`src/rtl/urv_trap_ctrl_if.sv`:
```
// Execute-stage bundle between the pipeline and the trap/counter unit.
// The pipeline side is the master; the trap unit answers with trap/mret.
interface urv_trap_ctrl_if;
    logic        x_stall_i;
    logic        x_kill_i;
    logic        x_valid_i;
    logic [31:0] x_pc_i;
    logic        d_is_csr_i;
    logic [11:0] d_csr_sel_i;
    logic [31:0] x_csr_write_value_i;
    logic        x_exception_i;
    logic [3:0]  x_exception_cause_i;
    logic        x_is_mret_i;
    logic        x_trap_o;
    logic        x_mret_o;

    modport master (
        output x_stall_i,
        output x_kill_i,
        output x_valid_i,
        output x_pc_i,
        output d_is_csr_i,
        output d_csr_sel_i,
        output x_csr_write_value_i,
        output x_exception_i,
        output x_exception_cause_i,
        output x_is_mret_i,
        input  x_trap_o,
        input  x_mret_o
    );

    modport slave (
        input  x_stall_i,
        input  x_kill_i,
        input  x_valid_i,
        input  x_pc_i,
        input  d_is_csr_i,
        input  d_csr_sel_i,
        input  x_csr_write_value_i,
        input  x_exception_i,
        input  x_exception_cause_i,
        input  x_is_mret_i,
        output x_trap_o,
        output x_mret_o
    );
endinterface

```
`src/rtl/urv_trap_ctrl.sv`:
```
// Machine-mode trap entry/return, interrupt CSRs and counters
// for the Kamikaze-uRV execute stage.
module urv_trap_ctrl #(
    parameter int g_irq_sync_stages = 2
) (
    input  logic        clk_i,
    input  logic        rst_i,
    urv_trap_ctrl_if.slave x,
    input  logic        irq_i,
    input  logic        timer_irq_i,
    input  logic        timer_tick_i,
    output logic [31:0] csr_mstatus_o,
    output logic [31:0] csr_mip_o,
    output logic [31:0] csr_mie_o,
    output logic [31:0] csr_mepc_o,
    output logic [31:0] csr_mcause_o,
    output logic [63:0] csr_cycles_o,
    output logic [63:0] csr_instrs_o,
    output logic [39:0] csr_time_o
);

    localparam int G = g_irq_sync_stages;

    localparam logic [11:0] ADDR_MSTATUS = 12'h300;
    localparam logic [11:0] ADDR_MIE     = 12'h304;
    localparam logic [11:0] ADDR_MEPC    = 12'h341;
    localparam logic [11:0] ADDR_MCAUSE  = 12'h342;

    logic          mie_q, mpie_q;
    logic          mtie_q, meie_q;
    logic          mtip_q;
    logic [G-1:0]  irq_sync_q;
    logic          meip;
    logic [31:0]   mepc_q;
    logic          mcause_irq_q;
    logic [3:0]    mcause_code_q;
    logic [63:0]   cycles_q, instrs_q;
    logic [39:0]   time_q;

    logic ce, pend, trap, mret, csr_we;
    logic wr_mstatus, wr_mie, wr_mepc, wr_mcause;
    logic [31:0] wval;

    always_comb begin
        meip       = irq_sync_q[G-1];
        ce         = x.x_valid_i & ~x.x_stall_i & ~x.x_kill_i;
        pend       = mie_q & ((meip & meie_q) | (mtip_q & mtie_q));
        trap       = ce & (x.x_exception_i | pend);
        mret       = ce & x.x_is_mret_i & ~trap;
        csr_we     = ce & x.d_is_csr_i & ~trap;
        wval       = x.x_csr_write_value_i;
        wr_mstatus = csr_we & (x.d_csr_sel_i == ADDR_MSTATUS);
        wr_mie     = csr_we & (x.d_csr_sel_i == ADDR_MIE);
        wr_mepc    = csr_we & (x.d_csr_sel_i == ADDR_MEPC);
        wr_mcause  = csr_we & (x.d_csr_sel_i == ADDR_MCAUSE);
    end

    assign x.x_trap_o = trap;
    assign x.x_mret_o = mret;

    // External irq is asynchronous; timer irq is already in our domain.
    always_ff @(posedge clk_i or negedge rst_i) begin
        if (!rst_i) begin
            irq_sync_q <= '0;
            mtip_q     <= 1'b0;
        end else begin
            irq_sync_q <= {irq_sync_q[G-2:0], irq_i};
            mtip_q     <= timer_irq_i;
        end
    end

    always_ff @(posedge clk_i or negedge rst_i) begin
        if (!rst_i) begin
            cycles_q <= '0;
            instrs_q <= '0;
            time_q   <= '0;
        end else begin
            cycles_q <= cycles_q + 64'd1;
            if (ce && !trap)
                instrs_q <= instrs_q + 64'd1;
            if (timer_tick_i)
                time_q <= time_q + 40'd1;
        end
    end

    always_ff @(posedge clk_i or negedge rst_i) begin
        if (!rst_i) begin
            mie_q  <= 1'b0;
            mpie_q <= 1'b0;
        end else begin
            unique case (1'b1)
                trap: begin
                    mpie_q <= mie_q;
                    mie_q  <= 1'b0;
                end
                mret: begin
                    mie_q  <= mpie_q;
                    mpie_q <= 1'b1;
                end
                wr_mstatus: begin
                    mie_q  <= wval[3];
                    mpie_q <= wval[7];
                end
                default: ;
            endcase
        end
    end

    always_ff @(posedge clk_i or negedge rst_i) begin
        if (!rst_i) begin
            mtie_q <= 1'b0;
            meie_q <= 1'b0;
        end else if (wr_mie) begin
            mtie_q <= wval[7];
            meie_q <= wval[11];
        end
    end

    always_ff @(posedge clk_i or negedge rst_i) begin
        if (!rst_i) begin
            mepc_q        <= '0;
            mcause_irq_q  <= 1'b0;
            mcause_code_q <= '0;
        end else begin
            unique case (1'b1)
                trap: begin
                    mepc_q       <= x.x_pc_i & 32'hFFFF_FFFC;
                    mcause_irq_q <= ~x.x_exception_i;
                    // Exception beats external irq, which beats timer.
                    if (x.x_exception_i)
                        mcause_code_q <= x.x_exception_cause_i;
                    else if (meip && meie_q)
                        mcause_code_q <= 4'hB;
                    else
                        mcause_code_q <= 4'h7;
                end
                wr_mepc:
                    mepc_q <= wval & 32'hFFFF_FFFC;
                wr_mcause: begin
                    mcause_irq_q  <= wval[31];
                    mcause_code_q <= wval[3:0];
                end
                default: ;
            endcase
        end
    end

    assign csr_mstatus_o = {24'b0, mpie_q, 3'b0, mie_q, 3'b0};
    assign csr_mie_o     = {20'b0, meie_q, 3'b0, mtie_q, 7'b0};
    assign csr_mip_o     = {20'b0, meip, 3'b0, mtip_q, 7'b0};
    assign csr_mepc_o    = mepc_q;
    assign csr_mcause_o  = {mcause_irq_q, 27'b0, mcause_code_q};
    assign csr_cycles_o  = cycles_q;
    assign csr_instrs_o  = instrs_q;
    assign csr_time_o    = time_q;

endmodule

```
`src/flat_wrapper.sv`:
```
// flat-port wrapper written by rule: the top's interface ports become plain ports
module urv_trap_ctrl_flat 
#(
    parameter int g_irq_sync_stages = 2
)
  (clk_i, rst_i, irq_i, timer_irq_i, timer_tick_i, csr_mstatus_o, csr_mip_o, csr_mie_o, csr_mepc_o, csr_mcause_o, csr_cycles_o, csr_instrs_o, csr_time_o, x_x_stall_i, x_x_kill_i, x_x_valid_i, x_x_pc_i, x_d_is_csr_i, x_d_csr_sel_i, x_x_csr_write_value_i, x_x_exception_i, x_x_exception_cause_i, x_x_is_mret_i, x_x_trap_o, x_x_mret_o);
  urv_trap_ctrl_if x_i ();
  input  logic clk_i;
  input  logic rst_i;
  input  logic irq_i;
  input  logic timer_irq_i;
  input  logic timer_tick_i;
  output logic [31:0] csr_mstatus_o;
  output logic [31:0] csr_mip_o;
  output logic [31:0] csr_mie_o;
  output logic [31:0] csr_mepc_o;
  output logic [31:0] csr_mcause_o;
  output logic [63:0] csr_cycles_o;
  output logic [63:0] csr_instrs_o;
  output logic [39:0] csr_time_o;
  input wire logic [$bits(x_i.x_stall_i)-1:0] x_x_stall_i;
  input wire logic [$bits(x_i.x_kill_i)-1:0] x_x_kill_i;
  input wire logic [$bits(x_i.x_valid_i)-1:0] x_x_valid_i;
  input wire logic [$bits(x_i.x_pc_i)-1:0] x_x_pc_i;
  input wire logic [$bits(x_i.d_is_csr_i)-1:0] x_d_is_csr_i;
  input wire logic [$bits(x_i.d_csr_sel_i)-1:0] x_d_csr_sel_i;
  input wire logic [$bits(x_i.x_csr_write_value_i)-1:0] x_x_csr_write_value_i;
  input wire logic [$bits(x_i.x_exception_i)-1:0] x_x_exception_i;
  input wire logic [$bits(x_i.x_exception_cause_i)-1:0] x_x_exception_cause_i;
  input wire logic [$bits(x_i.x_is_mret_i)-1:0] x_x_is_mret_i;
  output wire logic [$bits(x_i.x_trap_o)-1:0] x_x_trap_o;
  output wire logic [$bits(x_i.x_mret_o)-1:0] x_x_mret_o;
  assign x_i.x_stall_i = x_x_stall_i;
  assign x_i.x_kill_i = x_x_kill_i;
  assign x_i.x_valid_i = x_x_valid_i;
  assign x_i.x_pc_i = x_x_pc_i;
  assign x_i.d_is_csr_i = x_d_is_csr_i;
  assign x_i.d_csr_sel_i = x_d_csr_sel_i;
  assign x_i.x_csr_write_value_i = x_x_csr_write_value_i;
  assign x_i.x_exception_i = x_x_exception_i;
  assign x_i.x_exception_cause_i = x_x_exception_cause_i;
  assign x_i.x_is_mret_i = x_x_is_mret_i;
  assign x_x_trap_o = x_i.x_trap_o;
  assign x_x_mret_o = x_i.x_mret_o;
  urv_trap_ctrl #(.g_irq_sync_stages(g_irq_sync_stages)) u_core (.clk_i(clk_i), .rst_i(rst_i), .x(x_i), .irq_i(irq_i), .timer_irq_i(timer_irq_i), .timer_tick_i(timer_tick_i), .csr_mstatus_o(csr_mstatus_o), .csr_mip_o(csr_mip_o), .csr_mie_o(csr_mie_o), .csr_mepc_o(csr_mepc_o), .csr_mcause_o(csr_mcause_o), .csr_cycles_o(csr_cycles_o), .csr_instrs_o(csr_instrs_o), .csr_time_o(csr_time_o));
endmodule
```
`config.mk`:
```
export PLATFORM = ihp-sg13g2
export DESIGN_NAME = urv_trap_ctrl_flat
export DESIGN_NICKNAME = d
export VERILOG_FILES = /design/src/rtl/urv_trap_ctrl_if.sv /design/src/rtl/urv_trap_ctrl.sv /design/src/flat_wrapper.sv
export SDC_FILE = /design/constraint.sdc
export NUM_CORES = 1
export LEC_CHECK = 0
export ABC_AREA = 0
export ABC_CLOCK_PERIOD_IN_PS = 1650
export BUFFER_PORTS_ARGS = -buffer_cell sg13g2_buf_2
export CAP_MARGIN = 5
export CELL_PAD_IN_SITES_DETAIL_PLACEMENT = 1
export CELL_PAD_IN_SITES_GLOBAL_PLACEMENT = 2
export CORE_MARGIN = 25
export CORE_UTILIZATION = 32
export CTS_CLUSTER_DIAMETER = 30
export CTS_CLUSTER_SIZE = 8
export DETAILED_ROUTE_END_ITERATION = 8
export GPL_TIMING_DRIVEN = 0
export PLACE_DENSITY_LB_ADDON = 0.1
export SLEW_MARGIN = 20
export SYNTH_ARGS = -nofsm -noshare
export SYNTH_HDL_FRONTEND = slang
export SYNTH_SLANG_ARGS = --single-unit
```
`constraint.sdc`:
```
create_clock -name clk_i -period 1.65 [get_ports clk_i]
set_input_delay 0.165 -clock clk_i [delete_from_list [all_inputs] [get_ports clk_i]]
set_output_delay 0.165 -clock clk_i [all_outputs]
set_load 0.01 [all_outputs]
```
Yosys cells after proc, flatten, opt, wreduce, memory -nomap -nowiden
Index checks and enable logic that the tools add are counted.
{"block": "totals", "regBits": 212, "latchBits": 0, "ram_bits": 0, "rom_bits": 0, "in_bits": 91, "output_inout_bits": 330, "elab_cells": 52, "memories": 0}
{"block": "op_classes", "add_sub_neg": 3, "multipliers": 0, "div": 0, "n_lt_le_gt_ge": 0, "eq_ne": 4, "shift": 0, "n_mux": 7, "bitwise_logic": 20, "n_reduce_logical": 6}
{"operator": "$add 64x1->64 const B", "n": 2}
{"operator": "$pmux 32 s2", "n": 1}
{"operator": "$eq 12x10->1 const B", "n": 4}
{"operator": "$add 40x1->40 const B", "n": 1}
{"operator": "$and 1x1->1", "n": 14}
{"operator": "$mux 4", "n": 2}
{"operator": "$pmux 4 s2", "n": 1}
{"operator": "$pmux 1 s3", "n": 2}
{"operator": "$not 1->1", "n": 4}
{"operator": "$reduce_bool 2->1", "n": 2}
{"operator": "$reduce_bool 3->1", "n": 1}
{"operator": "$logic_and 1x1->1", "n": 2}
{"operator": "$or 1x1->1", "n": 2}
{"operator": "$pmux 1 s2", "n": 1}
{"operator": "$logic_not 1->1", "n": 1}

Depth between registers and ports, before layout
{"block": "logic_depth", "ltp_word": 9, "depth_mapped": 9, "depth_no_buf": 6}

Worst setup path after synthesis
No wires, ideal clock.
{"block": "synth_timing", "kind": "register to register", "from": "register u_core.instrs_q[1] (netlist: u_core.csr_instrs_o[1])", "to": "register u_core.instrs_q[58] (netlist: u_core.csr_instrs_o[58])", "setup_ns": 0.124, "arrival_ns": 1.281, "required_time_ns": 1.526, "slack_ns": 0.245, "path_stages_with_launch": 9, "n_path_buf": 3, "synth_period_minus_slack_ns": 1.405, "path_cell_list": "dfrbpq_1 -> nand4_1 -> or2_1 -> buf_1 -> or4_1 -> buf_2 -> buf_2 -> nor4_1 -> xor2_1"}
{"block": "synth_via", "elab_chain_len": 1}
{"item": "start, declared", "line_no": "urv_trap_ctrl.sv:37", "source": "logic [63:0] cycles_q, instrs_q;"}
{"item": "start signal, assigned", "line_no": "urv_trap_ctrl.sv:80", "source": "instrs_q <= instrs_q + 64'd1;"}
{"item": "$add 64x1->64", "line_no": "urv_trap_ctrl.sv:80"}
Every way passes these cells.
A chain may end at the register's enable or synchronous reset.

Worst setup path in the final report
{"block": "layout_timing", "from": "register u_core.cycles_q[0] (netlist: u_core.csr_cycles_o[0])", "to": "register u_core.cycles_q[48] (netlist: u_core.csr_cycles_o[48])"}
{"block": "layout_via", "elab_chain_len": 1}
{"item": "start, declared", "line_no": "urv_trap_ctrl.sv:37"}
{"item": "start signal, assigned", "line_no": "urv_trap_ctrl.sv:78", "source": "cycles_q <= cycles_q + 64'd1;"}
{"item": "$add 64x1->64", "line_no": "urv_trap_ctrl.sv:78"}
Every way passes these cells.

==> reports/summary.txt <==
Clk_skew -> 0.00878 ns
Vias per inst -> 5.12
Avg Inst Size Synth -> 18.0 sq um
Maximum clock rate -> 642 MHz
Port Buf Inserts -> 299
Remaining DRCs -> 0
Layout area overhead -> 56.0%
Violated checks -> fanout limit
Worst Max-Slew Pin Slew -> 0.416 ns
Vias in the first global route -> 9904
Vias post-DR -> 8940
Cts bufs inserted -> 90
# rows -> 63
Crit Path Class -> reg2reg
Routed Antenna Nets -> 0
Critical path's largest stage delay -> 0.23 ns
Nets -> 1781
Placed Cells -> 1502
Worst-case vdd ir drop -> 10.8 mV
Cell Area, Placed -> 22500 sq um
Total of max-cap violations -> 0
FF-to-FF path depth -> 9
CP arrival -> 1.83 ns
Grt total ovfl -> 0
Tapcell count -> 0
Yosys cell types -> 32
GP Congestion -> 0.614
Detail Route Metal3 WL -> 25.2 mm
LEAKAGE -> 1850 nW
R2R setup slack -> 0.09 ns
Core area -> 57000 sq um
Initial Utilization -> 0.324
Metal4 WL post-DR -> 258 um
CTS root buf -> buf_8
Mapped Area -> 18500 sq um
Initial antenna violation count -> 0
Crit-path cells -> buf_8 > nand4_1 > buf_1 > or3_1 > buf_4 > nor4_2 > buf_8 > nand4_1 > xnor2_1
Clock Sinks -> 210
Ratio of cells with drive above 1 in the final layout -> 0.289
Post-DR wirelength/cell -> 31.5 um
Max-fanout violation count -> 1
Final setup violation count -> 0
Hold Path End -> u_core.mcause_code_q[0]
Die Footprint -> 84300 sq um
First drt pass iteration count -> 4
R2R Path End -> u_core.csr_cycles_o[48]
PwrDens -> 690 nW/um^2
Clk buf depth -> 3
Detailed Route Iter0 Violations -> 404
CP top delay family -> simple AND/OR/NAND/NOR gates
Worst setup SP type -> flop
Final core occ -> 0.506
Final hold violations -> 0
Worst hold path class -> in2reg
Pin count of the biggest net entering global routing -> 17
Place WS -> -0.212 ns
Fin cells -> 1745
H-Tree Depth -> 4
Wire length on Metal2 -> 29.4 mm
Crit share post-route -> 0.944
Gr usage total -> 0.0827
Die Span Y -> 290 um
Post-route minimum period -> 1.56 ns
Crit path buf inv count -> 4
RR Startpoint -> u_core.csr_cycles_o[0]
Outcome -> finished, violations left
Finished layout cell area -> 28900 sq um
Crit end category -> flop
#FFs+latches synth -> 210
Antenna Cells -> 0
Worst setup margin -> 0.0917 ns
Register area share after synthesis -> 0.556
CP Data Required Time -> 1.92 ns
Final Max Slew Viols -> 0
Hold Path Stages -> 4
First-pass GRT wire length -> 78.8 mm
Reg clk slew, reported paths -> 0.02 ns
Clock Latency Late Sink -> 0.39 ns
Synth warn -> 1
Hold_sp -> x_x_csr_write_value_i[0]
Worst rel slew slack -> 0.834
Die X -> 290 um
CTS tree -> built
Syn Inst Count -> 1027
Drt total wl -> 54.9 mm
Fillers -> 3726
Crit path max fanout -> 8
Critical Path Slowest Stage Cell -> nand4_1
DPL Wire Length -> 42.2 mm
Ports -> 421
Hold Slack -> 0.0513 ns
stage by stage:
stage | TNS (ns) | power, mW
finish | 0 | 19.9
global route | -0.00212 | 20.4
CTS | -0.0115 | 20.0
detailed placement | -8.93 | 8.32
global placement | -303.69 | 8.32
floorplan | 0 | 7.78
worst max path at each step:
stage	slack [ns]	end	from	cells past startpoint
3_3_place_gp	-1.56	u_core.csr_instrs_o[46]	rst_i	1
6_report	0.09	u_core.csr_cycles_o[48]	u_core.csr_cycles_o[0]	9
5_1_grt	-0.001	u_core.csr_cycles_o[48]	u_core.csr_cycles_o[0]	9
3_5_place_dp	-0.21	u_core.csr_instrs_o[60]	u_core.csr_instrs_o[1]	9
4_1_cts	-0.01	u_core.csr_cycles_o[57]	u_core.csr_cycles_o[23]	11
2_1_floorplan	0.24	u_core.csr_instrs_o[58]	u_core.csr_instrs_o[1]	8
area by class of cell:
| class | instances | area [sq um] | area share |
|---|---|---|---|
| tie cells | 119 | 864 | 0.0299 |
| flip-flops and latches | 210 | 10300 | 0.357 |
| repair buffers | 456 | 4540 | 0.157 |
| clock buffers | 100 | 4450 | 0.154 |
| plain buffers | 175 | 1380 | 0.0477 |
| inverters | 69 | 377 | 0.0131 |
| clock inverters | 47 | 303 | 0.0105 |
| multi-input cells | 569 | 6640 | 0.230 |
power by group:
part,internal [mW],switching [mW]
Clock,8.69,2.79
Sequential,7.26,0.148
Combinational,0.475,0.533
per-layer routing:
metal,part of all wire,GRT usage
Metal5,0,0
Metal4,0.0047,0
Metal3,0.46,0.138
Metal2,0.54,0.199
synth_stat cells, drive strengths merged:
| cell type | instances | area [sq um] |
|---|---|---|
| and4 | 26 | 377 |
| nand2 | 55 | 399 |
| a22oi | 36 | 391 |
| nor3 | 40 | 370 |
| nor4 | 40 | 512 |
| or3 | 4 | 50.8 |
| nand3b | 1 | 12.7 |
| inv | 69 | 376 |
| or2 | 4 | 36.3 |
| nor2b | 3 | 27.2 |
| xnor2 | 99 | 1440 |
| xor2 | 68 | 987 |
| tielo | 1 | 7.26 |
| a21oi | 1 | 9.07 |
| mux2 | 2 | 36.3 |
| nand3 | 48 | 435 |
| dfrbpq | 210 | 10300 |
| a21o | 1 | 12.7 |
| and2 | 14 | 127 |
| and3 | 8 | 102 |
| nor2 | 27 | 196 |
| nand4 | 49 | 533 |
| nand2b | 5 | 45.4 |
| or4 | 1 | 14.5 |
| a221oi | 2 | 29.0 |
| o21ai | 35 | 318 |
| buf | 178 | 1370 |
flip-flops by register name (all words and copies together), names as in the netlist, 2 cells and up:
register,count
u_core.csr_cycles_o,64
u_core.csr_instrs_o,64
u_core.csr_mepc_o,30
u_core.csr_time_o,40
u_core.irq_sync_q,2
u_core.mcause_code_q,4
layout by cell type, fill, tap and decap left out, types with 48 or more instances in the layout:
master	Yosys	layout
nand3_1	48	48
dlygate4sd3_1	0	63
dfrbpq_1	210	199
buf_1	160	229
nand2_1	55	54
xor2_1	68	68
tielo	1	119
xnor2_1	99	99
buf_2	12	323
nand4_1	49	49
buf_16	0	96
inv_1	69	91
kinds of logic (layout without fill, tap and decap cells):
| group | Yosys count | in the layout | synth area share |
|---|---|---|---|
| AOI/OAI and AO/OA | 75 | 75 | 0.0410 |
| xor gates and xnor gates | 167 | 167 | 0.131 |
| and+or+nand+nor | 325 | 325 | 0.175 |
| other | 1 | 119 | 0.000392 |
| DFF | 210 | 210 | 0.556 |
| buffers and inverters | 247 | 847 | 0.0942 |
| muxes | 2 | 2 | 0.00196 |
worst register-to-register path, stage delays in order (launching register included):
cell and delay [ns]:
dfrbpq_1 0.19, buf_8 0.09, nand4_1 0.23, buf_1 0.14
or3_1 0.15, buf_4 0.10, nor4_2 0.17, buf_8 0.12
nand4_1 0.13, xnor2_1 0.11
repair_timing:
| action | in CTS | in global routing |
|---|---|---|
| hold buffers | 63 | 0 |
| pin swaps | 3 | 26 |
| setup buffers | 8 | 29 |
| resized for setup | 28 | 32 |
| endpoints found under the hold margin | 39 | 0 |
| setup endpoints to repair | 69 | 102 |
Power figures use the tool's default switching activity.
